--- config.mk ---
export PLATFORM = asap7
export DESIGN_NAME = bulls_cows_engine_flat
export DESIGN_NICKNAME = d
export VERILOG_FILES = /design/src/rtl/bc_pkg.sv /design/src/rtl/bulls_cows_engine_if.sv /design/src/rtl/bc_lfsr16.sv /design/src/rtl/bulls_cows_engine.sv /design/src/flat_wrapper.sv
export SDC_FILE = /design/constraint.sdc
export NUM_CORES = 1
export LEC_CHECK = 0
export ABC_AREA = 1
export BUFFER_PORTS_ARGS = -buffer_cell BUFx2_ASAP7_75t_R
export CAP_MARGIN = 20
export CORE_ASPECT_RATIO = 2
export CORE_MARGIN = 0.75
export CORE_UTILIZATION = 55
export CORNER = BC
export CTS_BUF_LIST = BUFx2_ASAP7_75t_R BUFx4_ASAP7_75t_R BUFx8_ASAP7_75t_R
export DETAILED_ROUTE_END_ITERATION = 10
export PLACE_DENSITY = 0.76
export SLEW_MARGIN = 20
export SYNTH_ARGS = -nofsm -noshare
export SYNTH_HDL_FRONTEND = slang
export SYNTH_SLANG_ARGS = --single-unit
--- constraint.sdc ---
# times in ps, capacitances in fF
create_clock -name clk -period 460 [get_ports clk]
set_input_delay 92 -clock clk [delete_from_list [all_inputs] [get_ports clk]]
set_output_delay 92 -clock clk [all_outputs]
set_load 2 [all_outputs]
--- src/rtl/bc_pkg.sv ---
`default_nettype none
// ============================================================================
// Module   : bc_pkg
// Purpose  : Shared types, sizes and digit helper for the bulls/cows engine.
// Revision : 1.0 - initial release
// ============================================================================
package bc_pkg;

    localparam int NUM_DIGITS = 4;
    localparam int DIGIT_W    = 4;
    localparam int SCORE_W    = 3;

    typedef enum logic [2:0] {
        S_IDLE  = 3'd0,
        S_GEN   = 3'd1,
        S_ENTER = 3'd2,
        S_SCORE = 3'd3,
        S_DONE  = 3'd4
    } bc_state_t;

    function automatic logic is_valid_digit(input logic [DIGIT_W-1:0] d);
        return (d >= 4'd1) && (d <= 4'd9);
    endfunction

endpackage
`default_nettype wire

--- src/rtl/bulls_cows_engine_if.sv ---
`default_nettype none
// ============================================================================
// Module   : bulls_cows_engine_if
// Purpose  : Guess-digit valid/ready handshake between player input and engine.
// Revision : 1.0 - initial release
// ============================================================================
interface bulls_cows_engine_if;
    import bc_pkg::*;

    logic               digit_valid;
    logic [DIGIT_W-1:0] digit_in;
    logic               digit_ready;

    modport master (
        output digit_valid,
        output digit_in,
        input  digit_ready
    );

    modport slave (
        input  digit_valid,
        input  digit_in,
        output digit_ready
    );

endinterface
`default_nettype wire

--- src/rtl/bc_lfsr16.sv ---
`default_nettype none
// ============================================================================
// Module   : bc_lfsr16
// Purpose  : Free-running 16-bit Galois LFSR (taps 16,14,13,11), low nibble out.
// Revision : 1.0 - initial release
// ============================================================================
module bc_lfsr16 #(
    parameter logic [15:0] SEED = 16'hACE1
) (
    input  wire logic       clk,
    input  wire logic       rst,
    output logic      [3:0] nibble
);

    logic [15:0] r_state;

    // An all-zero seed would lock the register at zero forever.
    if (SEED == 16'h0000) begin : g_seed_check
        $error("bc_lfsr16: SEED must be nonzero");
    end

    always_ff @(posedge clk or negedge rst) begin
        if (!rst) begin
            r_state <= SEED;
        end else begin
            r_state <= {1'b0, r_state[15:1]} ^ (r_state[0] ? 16'hB400 : 16'h0000);
        end
    end

    assign nibble = r_state[3:0];

endmodule
`default_nettype wire

--- src/rtl/bulls_cows_engine.sv ---
`default_nettype none
// ============================================================================
// Module   : bulls_cows_engine
// Purpose  : Secret generation, guess entry and bulls/cows scoring for the panel.
//            Optional macro BC_HIDE_SECRET_EN masks the secret until S_DONE.
// Revision : 1.0 - initial release
// ============================================================================
module bulls_cows_engine
    import bc_pkg::*;
#(
    parameter logic [15:0] LFSR_SEED = 16'hACE1,
    parameter int          MAX_TRIES = 10
) (
    input  wire logic                 clk,
    input  wire logic                 rst,
    input  wire logic                 new_game,
    bulls_cows_engine_if.slave        dig,
    output logic      [DIGIT_W-1:0]   secret_number_0,
    output logic      [DIGIT_W-1:0]   secret_number_1,
    output logic      [DIGIT_W-1:0]   secret_number_2,
    output logic      [DIGIT_W-1:0]   secret_number_3,
    output logic      [DIGIT_W-1:0]   guessed_number_0,
    output logic      [DIGIT_W-1:0]   guessed_number_1,
    output logic      [DIGIT_W-1:0]   guessed_number_2,
    output logic      [DIGIT_W-1:0]   guessed_number_3,
    output logic      [SCORE_W-1:0]   bulls,
    output logic      [SCORE_W-1:0]   cows,
    output logic                      score_valid,
    output logic      [3:0]           tries,
    output logic                      game_won,
    output logic                      game_lost,
    output logic                      busy
);

    localparam logic [3:0] c_max_tries = 4'(MAX_TRIES);

    if (MAX_TRIES < 1 || MAX_TRIES > 15) begin : g_max_tries_check
        $error("bulls_cows_engine: MAX_TRIES must be in 1..15");
    end

    bc_state_t          r_state;
    bc_state_t          w_state_next;
    logic [DIGIT_W-1:0] r_secret [NUM_DIGITS];
    logic [DIGIT_W-1:0] r_guess  [NUM_DIGITS];
    logic [1:0]         r_gen_idx;
    logic [1:0]         r_guess_idx;
    logic [1:0]         r_score_idx;
    logic [SCORE_W-1:0] r_acc_bulls;
    logic [SCORE_W-1:0] r_acc_cows;
    logic [SCORE_W-1:0] r_bulls;
    logic [SCORE_W-1:0] r_cows;
    logic [3:0]         r_tries;
    logic               r_score_valid;
    logic               r_won;
    logic               r_lost;

    logic [DIGIT_W-1:0] w_rnd;
    logic               w_rnd_fresh;
    logic               w_digit_fresh;
    logic               w_bull;
    logic               w_cow;
    logic               w_gen_take;
    logic               w_digit_take;
    logic               w_score_last;
    logic               w_win;
    logic               w_lose;
    logic [SCORE_W-1:0] w_bulls_final;
    logic [SCORE_W-1:0] w_cows_final;
    logic [3:0]         w_tries_next;

    bc_lfsr16 #(
        .SEED   (LFSR_SEED)
    ) u_lfsr (
        .clk    (clk),
        .rst    (rst),
        .nibble (w_rnd)
    );

    // Candidate digits must be 1..9 and unique among slots already filled.
    always_comb begin
        w_rnd_fresh   = is_valid_digit(w_rnd);
        w_digit_fresh = is_valid_digit(dig.digit_in);
        for (int k = 0; k < NUM_DIGITS; k++) begin
            if ((2'(k) < r_gen_idx) && (r_secret[k] == w_rnd)) begin
                w_rnd_fresh = 1'b0;
            end
            if ((2'(k) < r_guess_idx) && (r_guess[k] == dig.digit_in)) begin
                w_digit_fresh = 1'b0;
            end
        end
    end

    always_comb begin
        w_bull = (r_guess[r_score_idx] == r_secret[r_score_idx]);
        w_cow  = 1'b0;
        for (int k = 0; k < NUM_DIGITS; k++) begin
            if ((2'(k) != r_score_idx) && (r_guess[r_score_idx] == r_secret[k])) begin
                w_cow = 1'b1;
            end
        end
    end

    assign w_bulls_final = r_acc_bulls + {2'b00, w_bull};
    assign w_cows_final  = r_acc_cows + {2'b00, w_cow};
    assign w_tries_next  = (r_tries == 4'hF) ? r_tries : r_tries + 4'd1;

    always_ff @(posedge clk or negedge rst) begin
        if (!rst) begin
            r_state <= S_IDLE;
        end else begin
            r_state <= w_state_next;
        end
    end

    always_comb begin
        w_state_next = r_state;
        w_gen_take   = 1'b0;
        w_digit_take = 1'b0;
        w_score_last = 1'b0;
        w_win        = 1'b0;
        w_lose       = 1'b0;
        if (new_game) begin
            w_state_next = S_GEN;
        end else begin
            case (r_state)
                S_GEN: begin
                    if (w_rnd_fresh) begin
                        w_gen_take = 1'b1;
                        if (r_gen_idx == 2'd3) begin
                            w_state_next = S_ENTER;
                        end
                    end
                end
                S_ENTER: begin
                    if (dig.digit_valid && w_digit_fresh) begin
                        w_digit_take = 1'b1;
                        if (r_guess_idx == 2'd3) begin
                            w_state_next = S_SCORE;
                        end
                    end
                end
                S_SCORE: begin
                    if (r_score_idx == 2'd3) begin
                        w_score_last = 1'b1;
                        if (w_bulls_final == 3'd4) begin
                            w_win        = 1'b1;
                            w_state_next = S_DONE;
                        end else if (w_tries_next >= c_max_tries) begin
                            w_lose       = 1'b1;
                            w_state_next = S_DONE;
                        end else begin
                            w_state_next = S_ENTER;
                        end
                    end
                end
                default: begin
                    w_state_next = r_state;
                end
            endcase
        end
    end

    always_ff @(posedge clk or negedge rst) begin
        if (!rst) begin
            for (int k = 0; k < NUM_DIGITS; k++) begin
                r_secret[k] <= '0;
                r_guess[k]  <= '0;
            end
            r_gen_idx     <= '0;
            r_guess_idx   <= '0;
            r_score_idx   <= '0;
            r_acc_bulls   <= '0;
            r_acc_cows    <= '0;
            r_bulls       <= '0;
            r_cows        <= '0;
            r_tries       <= '0;
            r_score_valid <= 1'b0;
            r_won         <= 1'b0;
            r_lost        <= 1'b0;
        end else begin
            r_score_valid <= 1'b0;
            if (new_game) begin
                for (int k = 0; k < NUM_DIGITS; k++) begin
                    r_secret[k] <= '0;
                    r_guess[k]  <= '0;
                end
                r_gen_idx   <= '0;
                r_guess_idx <= '0;
                r_score_idx <= '0;
                r_acc_bulls <= '0;
                r_acc_cows  <= '0;
                r_bulls     <= '0;
                r_cows      <= '0;
                r_tries     <= '0;
                r_won       <= 1'b0;
                r_lost      <= 1'b0;
            end else begin
                if (w_gen_take) begin
                    r_secret[r_gen_idx] <= w_rnd;
                    r_gen_idx           <= r_gen_idx + 2'd1;
                end
                if (w_digit_take) begin
                    // Previous guess stays on the panel until the new guess starts.
                    if (r_guess_idx == 2'd0) begin
                        for (int k = 1; k < NUM_DIGITS; k++) begin
                            r_guess[k] <= '0;
                        end
                    end
                    r_guess[r_guess_idx] <= dig.digit_in;
                    r_guess_idx          <= r_guess_idx + 2'd1;
                end
                if (r_state == S_SCORE) begin
                    r_score_idx <= r_score_idx + 2'd1;
                    r_acc_bulls <= w_score_last ? '0 : w_bulls_final;
                    r_acc_cows  <= w_score_last ? '0 : w_cows_final;
                    if (w_score_last) begin
                        r_bulls       <= w_bulls_final;
                        r_cows        <= w_cows_final;
                        r_tries       <= w_tries_next;
                        r_score_valid <= 1'b1;
                        r_won         <= w_win;
                        r_lost        <= w_lose;
                    end
                end
            end
        end
    end

    assign dig.digit_ready = (r_state == S_ENTER);
    assign busy            = (r_state == S_GEN) || (r_state == S_SCORE);

`ifdef BC_HIDE_SECRET_EN
    assign secret_number_0 = (r_state == S_DONE) ? r_secret[0] : '0;
    assign secret_number_1 = (r_state == S_DONE) ? r_secret[1] : '0;
    assign secret_number_2 = (r_state == S_DONE) ? r_secret[2] : '0;
    assign secret_number_3 = (r_state == S_DONE) ? r_secret[3] : '0;
`else
    assign secret_number_0 = r_secret[0];
    assign secret_number_1 = r_secret[1];
    assign secret_number_2 = r_secret[2];
    assign secret_number_3 = r_secret[3];
`endif

    assign guessed_number_0 = r_guess[0];
    assign guessed_number_1 = r_guess[1];
    assign guessed_number_2 = r_guess[2];
    assign guessed_number_3 = r_guess[3];
    assign bulls            = r_bulls;
    assign cows             = r_cows;
    assign score_valid      = r_score_valid;
    assign tries            = r_tries;
    assign game_won         = r_won;
    assign game_lost        = r_lost;

endmodule
`default_nettype wire

--- src/flat_wrapper.sv ---
// flat-port wrapper written by rule: the top's interface ports become plain ports
module bulls_cows_engine_flat import bc_pkg::*;
#(
    parameter logic [15:0] LFSR_SEED = 16'hACE1,
    parameter int          MAX_TRIES = 10
)
  (clk, rst, new_game, secret_number_0, secret_number_1, secret_number_2, secret_number_3, guessed_number_0, guessed_number_1, guessed_number_2, guessed_number_3, bulls, cows, score_valid, tries, game_won, game_lost, busy, dig_digit_valid, dig_digit_in, dig_digit_ready);
  bulls_cows_engine_if dig_i ();
  input  wire logic clk;
  input  wire logic rst;
  input  wire logic new_game;
  output logic      [DIGIT_W-1:0] secret_number_0;
  output logic      [DIGIT_W-1:0] secret_number_1;
  output logic      [DIGIT_W-1:0] secret_number_2;
  output logic      [DIGIT_W-1:0] secret_number_3;
  output logic      [DIGIT_W-1:0] guessed_number_0;
  output logic      [DIGIT_W-1:0] guessed_number_1;
  output logic      [DIGIT_W-1:0] guessed_number_2;
  output logic      [DIGIT_W-1:0] guessed_number_3;
  output logic      [SCORE_W-1:0] bulls;
  output logic      [SCORE_W-1:0] cows;
  output logic score_valid;
  output logic      [3:0] tries;
  output logic game_won;
  output logic game_lost;
  output logic busy;
  input wire logic [$bits(dig_i.digit_valid)-1:0] dig_digit_valid;
  input wire logic [$bits(dig_i.digit_in)-1:0] dig_digit_in;
  output wire logic [$bits(dig_i.digit_ready)-1:0] dig_digit_ready;
  assign dig_i.digit_valid = dig_digit_valid;
  assign dig_i.digit_in = dig_digit_in;
  assign dig_digit_ready = dig_i.digit_ready;
  bulls_cows_engine #(.LFSR_SEED(LFSR_SEED), .MAX_TRIES(MAX_TRIES)) u_core (.clk(clk), .rst(rst), .new_game(new_game), .dig(dig_i), .secret_number_0(secret_number_0), .secret_number_1(secret_number_1), .secret_number_2(secret_number_2), .secret_number_3(secret_number_3), .guessed_number_0(guessed_number_0), .guessed_number_1(guessed_number_1), .guessed_number_2(guessed_number_2), .guessed_number_3(guessed_number_3), .bulls(bulls), .cows(cows), .score_valid(score_valid), .tries(tries), .game_won(game_won), .game_lost(game_lost), .busy(busy));
endmodule
---- Yosys cells after proc, flatten, opt, wreduce, memory -nomap -nowiden ----
Cells that the tools add are included.
word-level totals
  input bits .............................. 8
  bits in read-only memories .............. 0
  memories kept ........................... 0
  bits in registers ....................... 76
  latch bits .............................. 0
  memory bits (writable) .................. 0
operators by class
  divide/modulo/power cells ............... 0
  $mul .................................... 0
  equal/unequal tests ..................... 27
  bitwise logic cells ..................... 4
  shifts and indexed selects .............. 0
  order comparisons ....................... 16
  add/sub/neg operators ................... 6
  mux-type cells .......................... 84
  reduce and logical (&&, ||, !) cells .... 25
operators by type and width
  kind                 number
  $mux 16              5
  $mux 3               20
  $eq 4x4->1           11
  $mux 4               10
  $mux 12              3
  $mux 1               33
  $bwmux 16            2
  $bmux 4 s2           2
  $demux 4 s2          2
  $xor 15x16->16       1
  $logic_and 1x1->1    15
  $ne 3x2->1 const B   5
  $mux 2               6
  $reduce_bool 2->1    5
  $ge 3x3->1 const B   3
  $not 2->3            3
  $pmux 3 s3           1
  $ge 4x1->1 const B   2
  $le 4x4->1 const B   2
  $lt 1x2->1 const A   4
  $add 2x1->2 const B  3
  $add 3x1->3          2
  $eq 2x2->1 const B   3
  $eq 3x2->1 const B   2
  other kinds (14)     17

---- Logic depth before layout (Yosys ltp) ----
Gate-level depths: netlist of run 1.
  depth in word-level cells ............... 14
  mapped depth ............................ 15
  mapped depth without buffers ............ 14

---- Hierarchy ----
From an unflattened synthesis of run 1, not the netlist that was laid out.
unflattened totals
  cells, all modules ...................... 578
  area total of the unflattened synthesis .. 78.368 um2
modules (own cells, without submodules)
  module             instances  cells an instance  area an instance (um2)  sequential area each (um2)
  bulls_cows_engine  1          541                70.873                  22.745
  bc_lfsr16          1          37                 7.494                   6.065

---- Least setup slack after synthesis of run 1 ----
OpenSTA, ideal clock, no wires.
  path kind ............................... in2reg
  from .................................... input port dig_digit_in[3]
  to ...................................... register u_core.r_guess, in the netlist u_core.guessed_number_3[0]
  setup slack ............................. 189.4 ps
  cell stages on the path ................. 8
  buffers on the path ..................... 0
  arrival time ............................ 255.2 ps
  cells stage by stage .................... XNOR2x2 -> OR5x1 -> AND2x2 -> AND3x1 -> NOR2x1 -> INVx1 -> AO21x1 -> OAI21x1
between the ends
  longest elaborated chain between the ends .. 10
  elaborated cells on any way between the ends .. 17
  those cells by class .................... order compare (2); eq/ne (3); mux (6); reduce/logical (6)
RTL lines
  item                                  RTL line                               text
  start: declaration                    flat_wrapper.sv:28                     input wire logic [$bits(dig_i.digit_in)-1:0] dig_digit_in;
  $ge 4x1->1 (tied with other cells)    bc_pkg.sv:22                           return (d >= 4'd1) && (d <= 4'd9);
  $logic_and 1x1->1 (on tied branches)  bc_pkg.sv:22, bulls_cows_engine.sv:87
  $mux 1 (2 in series)                  bulls_cows_engine.sv:87                if ((2'(k) < r_guess_idx) && (r_guess[k] == dig.digit_in)) begin
  $mux 1 *                              bulls_cows_engine.sv:87
  $logic_and 1x1->1 *                   bulls_cows_engine.sv:135               if (dig.digit_valid && w_digit_fresh) begin
  $mux 1 *                              bulls_cows_engine.sv:135
  $mux 1 *                              bulls_cows_engine.sv:125               case (r_state)
  $mux 1 *                              bulls_cows_engine.sv:122               if (new_game) begin
  $reduce_bool 2->1 (no source line) *  n/a
  end signal: indexed assignment        bulls_cows_engine.sv:209               r_guess[r_guess_idx] <= dig.digit_in;
  end: declaration                      bulls_cows_engine.sv:44                logic [DIGIT_W-1:0] r_guess [NUM_DIGITS];
Every way passes the cells marked *; elsewhere a longest branch is shown, timed or not.
A chain may end at the register's enable or synchronous reset.

---- Final worst setup path of run 1 ----
  from .................................... register u_core.r_score_idx[0]
  to ...................................... register u_core.r_acc_cows[2]
between the ends
  longest elaborated chain between the ends .. 14
  elaborated cells on any way between the ends .. 28
  those cells by class .................... add/sub (1); eq/ne (8); mux (13); bitwise (1); reduce/logical (5)
RTL lines
  item                                        RTL line                  text
  start: declaration                          bulls_cows_engine.sv:47   logic [1:0] r_score_idx;
  start signal: assignment                    bulls_cows_engine.sv:213  r_score_idx <= r_score_idx + 2'd1;
  $not 2->3 (not written as such)             bulls_cows_engine.sv:97   if ((2'(k) != r_score_idx) && (r_guess[r_score_idx] == r_secret[k])) begin
  $bmux 4 s2                                  bulls_cows_engine.sv:97
  $mux 4 (not written as such) (2 in series)  bulls_cows_engine.sv:97
  $eq 4x4->1                                  bulls_cows_engine.sv:97
  $logic_and 1x1->1                           bulls_cows_engine.sv:97
  $mux 1 (4 in series)                        bulls_cows_engine.sv:97
  $add 3x1->3                                 bulls_cows_engine.sv:104  assign w_cows_final = r_acc_cows + {2'b00, w_cow};
  $mux 3 *                                    bulls_cows_engine.sv:215  r_acc_cows <= w_score_last ? '0 : w_cows_final;
  $mux 3 *                                    bulls_cows_engine.sv:212  if (r_state == S_SCORE) begin
  $mux 3 *                                    bulls_cows_engine.sv:182  if (new_game) begin
  end signal: assignment                      bulls_cows_engine.sv:215
  end: declaration                            bulls_cows_engine.sv:49   logic [SCORE_W-1:0] r_acc_cows;
Every way passes the cells marked *; elsewhere a longest branch is shown, timed or not. The select of a mux whose other input is x is not followed.

==> results of run 1 <==
cell usage after synthesis, types with 2 or more instances:
cell type / number / area share (%)
XOR2x1: 2 / 0.46
OR5x1: 3 / 0.46
AOI21x1: 12 / 1.8
NOR3x1: 4 / 0.84
XNOR2x2: 4 / 0.84
OR2x2: 2 / 0.23
NAND2x1: 43 / 4.9
NOR2x1: 63 / 7.2
AO22x1: 3 / 0.51
XNOR2x1: 4 / 0.91
NAND3x1: 5 / 1.0
BUFx3: 2 / 0.23
OAI21x1: 48 / 7.3
INVx1: 107 / 6.1
AND3x1: 14 / 1.6
BUFx2: 9 / 0.86
NOR2x2: 14 / 2.7
DFFASRHQNx1: 76 / 38
AO21x1: 20 / 2.3
NAND2x2: 14 / 2.7
OA21x2: 3 / 0.40
AND5x1: 2 / 0.30
BUFx12f: 3 / 1.0
AND2x2: 11 / 1.3
AO32x1: 9 / 1.4
OAI22x1: 20 / 3.8
OR4x1: 9 / 1.2
XOR2x2: 38 / 7.9
sequential cells by signal (all words and copies together) (netlist names):
name / flops
u_core.game_lost: 1
u_core.guessed_number_0: 4
u_core.tries: 4
u_core.r_state: 3
u_core.secret_number_3: 4
u_core.r_acc_cows: 3
u_core.guessed_number_2: 4
u_core.game_won: 1
u_core.secret_number_2: 4
u_core.u_lfsr.r_state: 16
u_core.secret_number_0: 4
u_core.bulls: 3
u_core.r_guess_idx: 2
u_core.r_score_idx: 2
u_core.cows: 3
u_core.r_gen_idx: 2
u_core.score_valid: 1
u_core.secret_number_1: 4
u_core.guessed_number_1: 4
u_core.guessed_number_3: 4
u_core.r_acc_bulls: 3
layout make-up:
type                    count  area [sq um]  area share (%)
well taps                 122          3.56            4.09
tie cells                  76          3.32            3.82
inverters                 110          5.00            5.75
multi-input cells         351          40.7            46.8
clock buffers               9         0.919            1.06
flip-flops and latches     76          28.8            33.1
clock inverters             6         0.481           0.553
repair buffers             56          4.17            4.80
worst paths after layout:
| kind | end | from |
|---|---|---|
| setup / recovery | u_core.r_acc_cows[2] | u_core.r_score_idx[0] |
| hold / removal | u_core.u_lfsr.r_state[11] | u_core.u_lfsr.r_state[12] |
| setup reg to reg | u_core.r_acc_cows[2] | u_core.r_score_idx[0] |
| hold reg to reg | u_core.u_lfsr.r_state[11] | u_core.u_lfsr.r_state[12] |
| max in group asynchronous | u_core.r_guess_idx[0] | rst |
| min in group asynchronous | u_core.secret_number_3[0] | rst |
power breakdown:
part	total [mW]	switching (mW)	internal (mW)	leakage, nW
Combinational	0.270	0.178	0.0923	35.1
Sequential	0.186	0.0274	0.159	7.60
Clock	0.147	0.0928	0.0541	1.03
routing by layer:
layer | up-vias | GRT usage, %
M3 | 268 | 27.4
M2 | 2899 | 19.7
M4 | 54 | 2.17
M1 | 1921 | -
M7 | - | 0
M6 | 0 | 0
M5 | 0 | 4.16
through the flow:
stage | utilization, % | setup WS, ps
3_5_place_dp | 62.5 | 136
5_1_grt | 63.5 | 120
6_report | 63.5 | 128
2_1_floorplan | - | 189
4_1_cts | 63.5 | 133
3_3_place_gp | 62.5 | 139
kinds of logic after synthesis:
logic type | share of synthesized area [%]
flops | 37.5
simple gates | 25.2
xor+xnor | 10.1
buf+inv | 9.39
compound gates | 17.7
other cells | 0.0570
critical path, cell delays in order (launching register included):
cell	delay, ps
DFFASRHQNx1	96
BUFx6f	40
NOR2x1	12
OAI21x1	11
NAND2x2	26
XOR2x2	28
NAND2x1	14
NOR3x1	12
NOR2x1	14
AOI21x1	16
NAND3x1	13
NAND2x1	13
OAI21x1	11
==> flow_summary.rst, run 1 <==
.. list-table::
   :header-rows: 1

   * - Metric
     - Value
   * - Number of iterations in the first detailed-routing pass
     - 4
   * - Number of hold-slack violations in the final timing report
     - 0
   * - Routed length on M2
     - approximately 460 um
   * - Maximum fanout along the worst path
     - 13
   * - Final period demand of the worst path
     - approximately 330 ps
   * - Primary FF master, synth
     - DFFASRHQNx1
   * - Post-detailed-route via-to-cell ratio
     - 6.38
   * - Flop and latch count out of synthesis
     - between 70 and 80
   * - Floorplan die area
     - about 180 sq um
   * - Pin slew with the least headroom to its limit
     - about 230 ps
   * - Post-route cell area
     - a little under 90 sq um
   * - Setup slack of the worst register-to-register path
     - approximately 130 ps
   * - Endpoint required time on the critical path
     - 495 ps
   * - Proportion of synthesized chip area in sequential cells
     - a little under two fifths
   * - CTS Root Cell
     - BUFx4
   * - Kind of critical path
     - reg -> reg
   * - N_diodes
     - 0
   * - Chip Width
     - ~10 um
   * - Commonest cells after routing, fill and taps aside
     - 107 x INVx1, 76 x DFFASRHQNx1, 76 x TIEHIx1
   * - Input/output buffers
     - between 50 and 60
   * - Final cycle utilization of the critical path
     - 72.2%
   * - Remaining DRCs
     - 0
   * - Half-perimeter wire length after placement
     - approximately 1300 um
   * - CTS buffer count
     - 9
   * - Number of hold buffers added after cts
     - 0
   * - Proportion of synthesized flip-flops having asynchronous set or reset
     - 100%
   * - Max-Slew Margin vs Limit
     - between 20 and 30%
   * - Area inside the core boundary
     - approximately 140 sq um
   * - Y dimension of the die
     - ~18 um
   * - Initial standard-cell utilization of the core
     - a little under three fifths
   * - Max-slew violation count
     - 0
   * - Number of clock sinks
     - between 70 and 80
   * - Setup skew after layout
     - between 3 and 4 ps
   * - Number of filler cells placed in the layout
     - between 700 and 800
   * - Cell count after synthesis
     - 556
   * - Number of top-level pins
     - 55
   * - Kind of end point of the critical path
     - register
   * - Worst-case clock buffer depth
     - 2
   * - Clock latency at the later pin of the worst-skew pair
     - between 40 and 50 ps
   * - Setup-violating endpoint count in the final report
     - 0
   * - Placed Cells incl. Taps
     - 791
   * - CTS tree
     - done
   * - Total power after layout
     - about 600 uW
   * - Arrival time at the worst endpoint
     - 367 ps
   * - Clock slew seen by the registers of the worst setup and hold paths
     - between 15 and 20 ps
   * - Leakage component of the power
     - between 40 and 50 nW
   * - Aggregate negative setup slack
     - 0 ps
   * - Average cell area after synthesis
     - around 0.14 sq um
   * - Worst hold slack
     - 29.7 ps
   * - Final std cells w/o fill
     - slightly above 800
   * - Number of stages on the worst hold path
     - 1
   * - Top layer used by detailed routing
     - M5
   * - Maximum number of pins on one net before global-route repair
     - 53
   * - Unrepaired setup endpoints after global routing
     - no
   * - Number of levels the H-tree was split into
     - 3
   * - Yosys warning count
     - 1
   * - Routability congestion estimate from global placement
     - between 0.5 and 0.6
   * - Detailed Route Iter0 Violations
     - 61
   * - GRT Util Overall
     - between 10% and 20%
   * - Congestion Overflow GR
     - 0
   * - Class of the worst hold path
     - reg -> reg
   * - Post-route ant nets
     - 0
   * - # nets final
     - slightly below 700
   * - Standard-cell row count
     - a little over 60
   * - Wire length of the first global-routing pass
     - about 2500 um
   * - Post-place instance area
     - 85.5 sq um
   * - Number of instances resized during post-cts repair
     - 0
   * - Area Overhead vs Synth
     - 13.3%
   * - Vias in the first global route
     - 4,966
   * - M4 wire length
     - between 90 and 100 um
   * - Count of cell types in the netlist
     - 40
   * - Logic depth of the worst register-to-register path
     - 12
   * - F_max
     - approximately 3 GHz
   * - Most common library cell in the layout ignoring fill and taps
     - INVx1
   * - Max IR drop VDD
     - about 2.6 mV
   * - Final WL
     - ~1600 um
   * - Total vias in the final route
     - slightly above 5,000
   * - Total power divided by cell area
     - roughly 6900 nW/um^2
   * - Number of max-cap violations
     - 0
   * - Post-synth design cell area
     - around 77 sq um
   * - Post-CTS Setup Repair Bufs
     - 0
   * - Startpoint Class
     - register
   * - Result of the run
     - completed
   * - Share of post-route cells with drive strength above 1
     - roughly a quarter
   * - Per-cell routed wire length
     - 1.94 um
   * - M3 WL post-DR
     - 954 um
Note: power is estimated with default switching activity, not from simulation.
==> inputs of run 2 (changes only) <==
- ABC_AREA: 1 -> 0
- PLACE_DENSITY: 0.76 -> 0.77
- clock period: 460 -> 330 ps (I/O delays scaled with it)
==> run 2 against run 1 <==
  * Utilization is essentially flat
  * Sequential share of layout area is 1.2 points higher
  * Via count down 2.8%
  * Cell area decreased by 3.6%
  * Routed wire length fell by 4.5%
==> flow_summary.rst, run 2 <==
.. list-table::
   :header-rows: 1

   * - Metric
     - Value
   * - Result of the run
     - completed
   * - Number of stages on the worst hold path
     - 1 (unchanged)
   * - Post-route ant nets
     - 0 (unchanged)
   * - Congestion Overflow GR
     - 0 (unchanged)
   * - Number of max-cap violations
     - 0 (unchanged)
   * - Number of hold buffers added after cts
     - 0 (unchanged)
   * - Number of levels the H-tree was split into
     - 3 (unchanged)
   * - Final WL
     - 1490 um (-4.5%)
   * - Post-CTS Setup Repair Bufs
     - 0 (unchanged)
   * - Pin slew with the least headroom to its limit
     - 163 ps (-67.6 ps)
   * - Area Overhead vs Synth
     - 14.1%
   * - Post-detailed-route via-to-cell ratio
     - 6.60 (+3.5%)
   * - Worst-case clock buffer depth
     - 2 (unchanged)
   * - Top register by number of flip-flops
     - u_core.u_lfsr.r_state
   * - Kind of critical path
     - reg -> reg
   * - Hold path start
     - u_core.u_lfsr.r_state[5]
   * - Total power divided by cell area
     - 10,300 nW/um^2 (+48%)
   * - Cell with the most instances after synthesis
     - INVx1
   * - # nets final
     - 640 (-7.0%)
   * - Number of iterations in the first detailed-routing pass
     - 4 (unchanged)
   * - Startpoint of the worst-slack reg-to-reg timing path
     - u_core.r_score_idx[0]
   * - CTS Root Cell
     - BUFx4
   * - Standard-cell row count
     - 60 (-1.6%)
   * - Remaining DRCs
     - 0 (unchanged)
   * - Total vias in the final route
     - 4,999 (-2.8%)
   * - Most common library cell in the layout ignoring fill and taps
     - INVx1
   * - Top cells by instance count after synthesis
     - 80 x INVx1, 76 x DFFASRHQNx1, 51 x XNOR2x2
   * - Number of clock sinks
     - 76 (unchanged)
   * - Kind of end point of the critical path
     - register
   * - Flop and latch count out of synthesis
     - 76 (unchanged)
   * - Primary FF master, synth
     - DFFASRHQNx1
   * - Wire length of the first global-routing pass
     - 2350 um (-4.9%)
   * - Input/output buffers
     - 54 (unchanged)
   * - Cells along the critical path
     - INVx1 > OA211x2 > NOR2x2 > XOR2x2 > OR5x1 > OA22x2 > NAND2x1 > AO22x2
   * - Post-synth design cell area
     - 73.5 sq um (-4.3%)
   * - Share of post-route cells with drive strength above 1
     - 36.1% (+12 points)
   * - Final period demand of the worst path
     - 300 ps (-32.2 ps)
   * - Largest cells by area after synthesis
     - DFFASRHQNx1 39%, XNOR2x2 11%, OA211x2 5.6%, INVx1 4.8%, NAND2x1 4.4%
   * - Worst-case hold path end point
     - u_core.u_lfsr.r_state[4]
   * - Routability congestion estimate from global placement
     - 0.588 (+0.77%)
   * - Library cell with the largest summed area after synthesis
     - DFFASRHQNx1
   * - Maximum cell stage delay along the critical path
     - 65 ps (-32 ps)
   * - Area inside the core boundary
     - 132 sq um (-3.6%)
   * - Clock latency at the later pin of the worst-skew pair
     - 48 ps (about the same)
   * - Startpoint Class
     - register
   * - Least setup slack across all paths after layout
     - 30.3 ps (-97.8 ps)
   * - Yosys warning count
     - 1 (unchanged)
   * - Half-perimeter wire length after placement
     - 1160 um (-8.9%)
   * - Unrepaired setup endpoints after global routing
     - no
   * - Initial standard-cell utilization of the core
     - 55.6% (-0.41 points)
   * - Setup-violating endpoint count in the final report
     - 0 (unchanged)
   * - Aggregate negative setup slack
     - 0 ps (unchanged)
   * - Average cell area after synthesis
     - 0.143 sq um (+3.4%)
   * - Per-cell routed wire length
     - 1.97 um (+1.7%)
   * - Setup skew after layout
     - 4.10 ps (+0.285 ps)
   * - Count of cell types in the netlist
     - 40 (unchanged)
   * - F_max
     - 3.34 GHz (+11%)
   * - Commonest cells after routing, fill and taps aside
     - 80 x INVx1, 76 x DFFASRHQNx1, 76 x TIEHIx1
   * - N_diodes
     - 0 (unchanged)
   * - Setup slack of the worst register-to-register path
     - 30 ps (-98 ps)
   * - Max IR drop VDD
     - 2.78 mV (+6.9%)
   * - Proportion of synthesized chip area in sequential cells
     - 39.2% (+1.7 points)
   * - Arrival time at the worst endpoint
     - 334 ps (-33 ps)
   * - Share of the synthesized area in the top cell type
     - 39.2% (+1.7 points)
   * - Max-Slew Margin vs Limit
     - 48.9% (+21 points)
   * - GRT Util Overall
     - 10.9% (-0.20 points)
   * - Leakage component of the power
     - 46.4 nW (+5.9%)
   * - Pre-CTS setup slack
     - 37.1 ps (-99.3 ps)
   * - Cell count after synthesis
     - 515 (-7.4%)
   * - Final std cells w/o fill
     - 757 (-6.1%)
   * - Number of instances resized during post-cts repair
     - 0 (unchanged)
   * - Logic depth of the worst register-to-register path
     - 8 (-4)
   * - Endpoint required time on the critical path
     - 364 ps (-130 ps)
   * - Maximum number of pins on one net before global-route repair
     - 40 (-25%)
   * - Max-slew violation count
     - 0 (unchanged)
   * - Max FFs per register
     - 16 (unchanged)
   * - Number of hold-slack violations in the final timing report
     - 0 (unchanged)
   * - Clock slew seen by the registers of the worst setup and hold paths
     - 19 ps (about the same)
   * - Slowest cell on the critical path
     - DFFASRHQNx1
   * - Class of the worst hold path
     - reg -> reg
   * - Vias in the first global route
     - 4,667 (-6.0%)
   * - Detailed Route Iter0 Violations
     - 90 (+48%)
   * - CTS tree
     - done
   * - Final cycle utilization of the critical path
     - 90.8% (+19 points)
   * - Worst r2r dst
     - u_core.r_state[2]
   * - CTS buffer count
     - 9 (unchanged)
   * - Proportion of synthesized flip-flops having asynchronous set or reset
     - 100% (unchanged)
   * - Floorplan die area
     - 173 sq um (-3.8%)
   * - Placed Cells incl. Taps
     - 741 (-6.3%)
   * - Chip Width
     - 9.67 um (-1.8%)
   * - Maximum fanout along the worst path
     - 12 (-1)
   * - Y dimension of the die
     - 17.8 um (-2.0%)
   * - Number of top-level pins
     - 55 (unchanged)
run 2: cell count changes in the layout (fill, tap and decap cells not counted), sizes merged, moves of 9 or more:
cell,previous run,this run
NOR2,77,13
XNOR2,8,55
OAI21,48,9
OA211,0,35
INV,116,85
NAND2,57,37
XOR2,40,20
AO21,20,35
OR3,1,15
AOI21,12,3
BUF,65,74
OA21,3,12
run 2: cell families (layout without fill, tap and decap cells):
| group | after synthesis | in the layout | synth area share, % |
|---|---|---|---|
| other | 1 | 76 | 0.0595 |
| AO/OA/AOI/OAI | 121 | 121 | 19.1 |
| buffers and inverters | 112 | 159 | 8.53 |
| flip-flops | 76 | 76 | 39.2 |
| AND/OR/NAND/NOR | 130 | 130 | 16.6 |
| XOR/XNOR | 75 | 75 | 16.5 |
run 2: power breakdown:
group / internal (mW) / total (mW) / switching [mW] / leakage, nW
combinational: 0.209 / 0.400 / 0.192 / 37.6
clock: 0.0919 / 0.220 / 0.128 / 1.19
sequential: 0.219 / 0.243 / 0.0238 / 7.61
run 2: how the worst max path moves through the flow:
stage | startpoint | end | slack [ps] | cells after the start
CTS | u_core.r_score_idx[0] | u_core.r_state[2] | 34 | 8
floorplan | dig_digit_in[2] | u_core.r_state[0] | 55 | 9
detailed placement | u_core.r_score_idx[0] | u_core.r_state[2] | 37 | 8
global route | u_core.r_score_idx[0] | u_core.r_state[2] | 24 | 8
finish | u_core.r_score_idx[0] | u_core.r_state[2] | 30 | 8
global placement | u_core.r_score_idx[0] | u_core.r_state[2] | 43 | 8
run 2: worst max-delay path, delay by kind of cell (launching register included):
family / cells / cell delay [ps]
AO/OA/AOI/OAI: 3 / 88
AND/OR/NAND/NOR: 3 / 72
flip-flops: 1 / 65
buffers and inverters: 1 / 36
XOR/XNOR: 1 / 23
run 2: layer usage:
metal,global-route usage [%],vias to the layer above,routed length (um)
M6,0,0,0
M4,2.08,44,97
M1,-,1871,-
M5,3.16,0,46
M2,21.4,2847,467
M3,25.9,237,881
M7,0,-,0
run 2: per-stage QoR:
stage | util, % | power, mW | hold slack (ps) | cell area [sq um]
floorplan | - | 0.613 | 30.8 | 76.7
global placement | 62.3 | 0.640 | 30.8 | 82.3
detailed placement | 62.3 | 0.645 | 31.1 | 82.3
CTS | 63.5 | 0.861 | 31.0 | 83.8
global route | 63.5 | 0.889 | 32.1 | 83.8
finish | 63.5 | 0.863 | 30.8 | 83.8
run 2: cell type report:
type / instances / area (sq um)
Tap cell: 120 / 3.50
Sequential cell: 76 / 28.8
Timing Repair Buffer: 63 / 4.78
Fill cell: 751 / 48.2
Inverter: 80 / 3.50
Tie cell: 76 / 3.32
Clock inverter: 5 / 0.423
Clock buffer: 11 / 1.17
Multi-Input combinational cell: 326 / 38.3
==> inputs of run 3 (changes only) <==
- clock period: 330 -> 320 ps (I/O delays scaled with it)
==> run 3 against run 2 <==
  * Count of clock-buffer cells in the layout is 1 lower
  * First-iteration DRC count grew 30%
  * Routed wire length increased by 1.1%
  * Clock skew fell by 0.60 ps
  * Setup slack gained 2.6 ps
  * Clock power shrank 3%
  * Cell count fell by 0.13%
  * Utilization is 0.077 points lower
  * Global-route usage grew 0.24 points
  * Sequential power rose by 2%
  * Combinational power increased by 4%
  * Critical path depth unchanged
  * Largest power group unchanged
  * Highest routed layer unchanged
==> flow_summary.rst, run 3 (synthesis results as in run 2) <==
.. list-table::
   :header-rows: 1

   * - Metric
     - Value
   * - Result of the run
     - completed
   * - Initial standard-cell utilization of the core
     - 55.6% (unchanged)
   * - Pin slew with the least headroom to its limit
     - 98.1 ps (-65.3 ps)
   * - Endpoint required time on the critical path
     - 354 ps (-11 ps)
   * - Area Overhead vs Synth
     - 14.0%
   * - Worst-case clock buffer depth
     - 2 (unchanged)
   * - Class of the worst hold path
     - in -> async
   * - Floorplan die area
     - 173 sq um (unchanged)
   * - Number of iterations in the first detailed-routing pass
     - 4 (unchanged)
   * - Total power after layout
     - 878 uW (+1.7%)
   * - Post-CTS Setup Repair Bufs
     - 0 (unchanged)
   * - Remaining DRCs
     - 0 (unchanged)
   * - Least setup slack across all paths after layout
     - 32.9 ps (+2.60 ps)
   * - Total vias in the final route
     - 4,994 (-0.10%)
   * - Input/output buffers
     - 54 (unchanged)
   * - F_max
     - 3.48 GHz (+4.4%)
   * - Max-slew violation count
     - 0 (unchanged)
   * - Pre-CTS setup slack
     - 36.3 ps (-0.714 ps)
   * - Most common library cell in the layout ignoring fill and taps
     - INVx1
   * - Unrepaired setup endpoints after global routing
     - no
   * - Maximum fanout along the worst path
     - 12 (unchanged)
   * - Clock latency at the later pin of the worst-skew pair
     - 48 ps (about the same)
   * - Detailed Route Iter0 Violations
     - 117 (+30%)
   * - Area inside the core boundary
     - 132 sq um (unchanged)
   * - Final std cells w/o fill
     - 756 (-0.13%)
   * - Total power divided by cell area
     - 10,500 nW/um^2 (+1.8%)
   * - Per-cell routed wire length
     - 2.00 um (+1.3%)
   * - CTS Root Cell
     - BUFx4
   * - Standard-cell row count
     - 60 (unchanged)
   * - Top register by number of flip-flops
     - u_core.u_lfsr.r_state
   * - Worst hold slack
     - 26.7 ps (-4.18 ps)
   * - Max FFs per register
     - 16 (unchanged)
   * - Congestion Overflow GR
     - 0 (unchanged)
   * - Max-Slew Margin vs Limit
     - 69.4% (+20 points)
   * - Leakage component of the power
     - 46.4 nW (about the same)
   * - Number of levels the H-tree was split into
     - 3 (unchanged)
   * - Setup-violating endpoint count in the final report
     - 0 (unchanged)
   * - Number of hold-slack violations in the final timing report
     - 0 (unchanged)
   * - Final WL
     - 1510 um (+1.1%)
   * - Setup skew after layout
     - 3.49 ps (-0.604 ps)
   * - Arrival time at the worst endpoint
     - 321 ps (-13 ps)
   * - Chip Width
     - 9.67 um (unchanged)
   * - Aggregate negative setup slack
     - 0 ps (unchanged)
   * - Number of instances resized during post-cts repair
     - 0 (unchanged)
   * - GRT Util Overall
     - 11.2% (+0.24 points)
   * - Max IR drop VDD
     - 2.71 mV (-2.3%)
   * - Routability congestion estimate from global placement
     - 0.584 (-0.65%)
   * - # nets final
     - 640 (unchanged)
   * - Final cycle utilization of the critical path
     - 89.7% (-1.1 points)
   * - CTS buffer count
     - 9 (unchanged)
   * - Post-detailed-route via-to-cell ratio
     - 6.61 (about the same)
   * - Number of max-cap violations
     - 0 (unchanged)
   * - N_diodes
     - 0 (unchanged)
   * - Final period demand of the worst path
     - 287 ps (-12.6 ps)
   * - Half-perimeter wire length after placement
     - 1190 um (+2.6%)
   * - CTS tree
     - done
   * - Number of clock sinks
     - 76 (unchanged)
   * - Clock slew seen by the registers of the worst setup and hold paths
     - 18 ps (about the same)
   * - Startpoint Class
     - register
   * - Commonest cells after routing, fill and taps aside
     - 80 x INVx1, 76 x DFFASRHQNx1, 76 x TIEHIx1
   * - Post-place instance area
     - 82.3 sq um (about the same)
   * - Post-route cell area
     - 83.7 sq um (-0.12%)
   * - Kind of critical path
     - reg -> reg
   * - Vias in the first global route
     - 4,784 (+2.5%)
   * - Final core occ
     - 63.4% (-0.077 points)
   * - Number of hold buffers added after cts
     - 0 (unchanged)
   * - Post-route ant nets
     - 0 (unchanged)
   * - Placed Cells incl. Taps
     - 741 (unchanged)
   * - Maximum number of pins on one net before global-route repair
     - 59 (+48%)
   * - Kind of end point of the critical path
     - register
   * - Number of top-level pins
     - 55 (unchanged)
   * - Y dimension of the die
     - 17.8 um (unchanged)
   * - Share of post-route cells with drive strength above 1
     - 36.0% (-0.10 points)
   * - Wire length of the first global-routing pass
     - 2390 um (+1.7%)
[run 3: cell types whose count changed in the layout (fill, tap and decap cells not counted)]
cell,change
INVx3,+2
INVx5,-2
BUFx2,-1
BUFx3,-1
BUFx6f,+1
INVx2,+1
INVx4,-1
[run 3: path summary, 6_finish.rpt]
check                                                  to  slack [ps]                startpoint  cells after the start
worst max-delay path                    u_core.r_state[2]          33     u_core.r_score_idx[0]                      8
worst min-delay path             u_core.u_lfsr.r_state[3]          27                       rst                      1
worst max register to register          u_core.r_state[2]          33     u_core.r_score_idx[0]                      8
worst min register to register   u_core.u_lfsr.r_state[3]          30  u_core.u_lfsr.r_state[4]                      1
max in group asynchronous       u_core.secret_number_0[1]         221                       rst                      2
min in group clk                 u_core.u_lfsr.r_state[3]          30  u_core.u_lfsr.r_state[4]                      1
[run 3: layout make-up]
class	instances	area, sq um
Inverter	80	3.50
Sequential cell	76	28.8
Tie cell	76	3.32
Multi-Input combinational cell	326	38.3
Timing Repair Buffer	63	4.84
Clock buffer	10	1.09
Fill cell	745	48.3
Tap cell	120	3.50
Clock inverter	5	0.335
[run 3: worst max-delay path: stages, from the launching register on]
cell	delay, ps
DFFASRHQNx1	58
INVx1	34
OA211x2	44
NOR2x2	16
XOR2x2	24
OR5x1	41
OA22x2	25
NAND2x1	13
AO22x2	18
[run 3: report_power, final]
group | switching (mW) | leakage [nW] | internal [mW]
clock network | 0.126 | 1.05 | 0.0880
registers | 0.0231 | 7.61 | 0.226
logic | 0.200 | 37.7 | 0.215
[run 3: layer usage]
layer | part of all wire, % | vias up | wire length [um] | track usage [%]
M1 | - | 1869 | - | -
M2 | 31 | 2830 | 468 | 22.0
M3 | 60 | 257 | 901 | 26.4
M4 | 6.2 | 38 | 93 | 1.99
M5 | 3.1 | 0 | 47 | 3.28
M6 | 0 | 0 | 0 | 0
M7 | 0 | - | 0 | 0
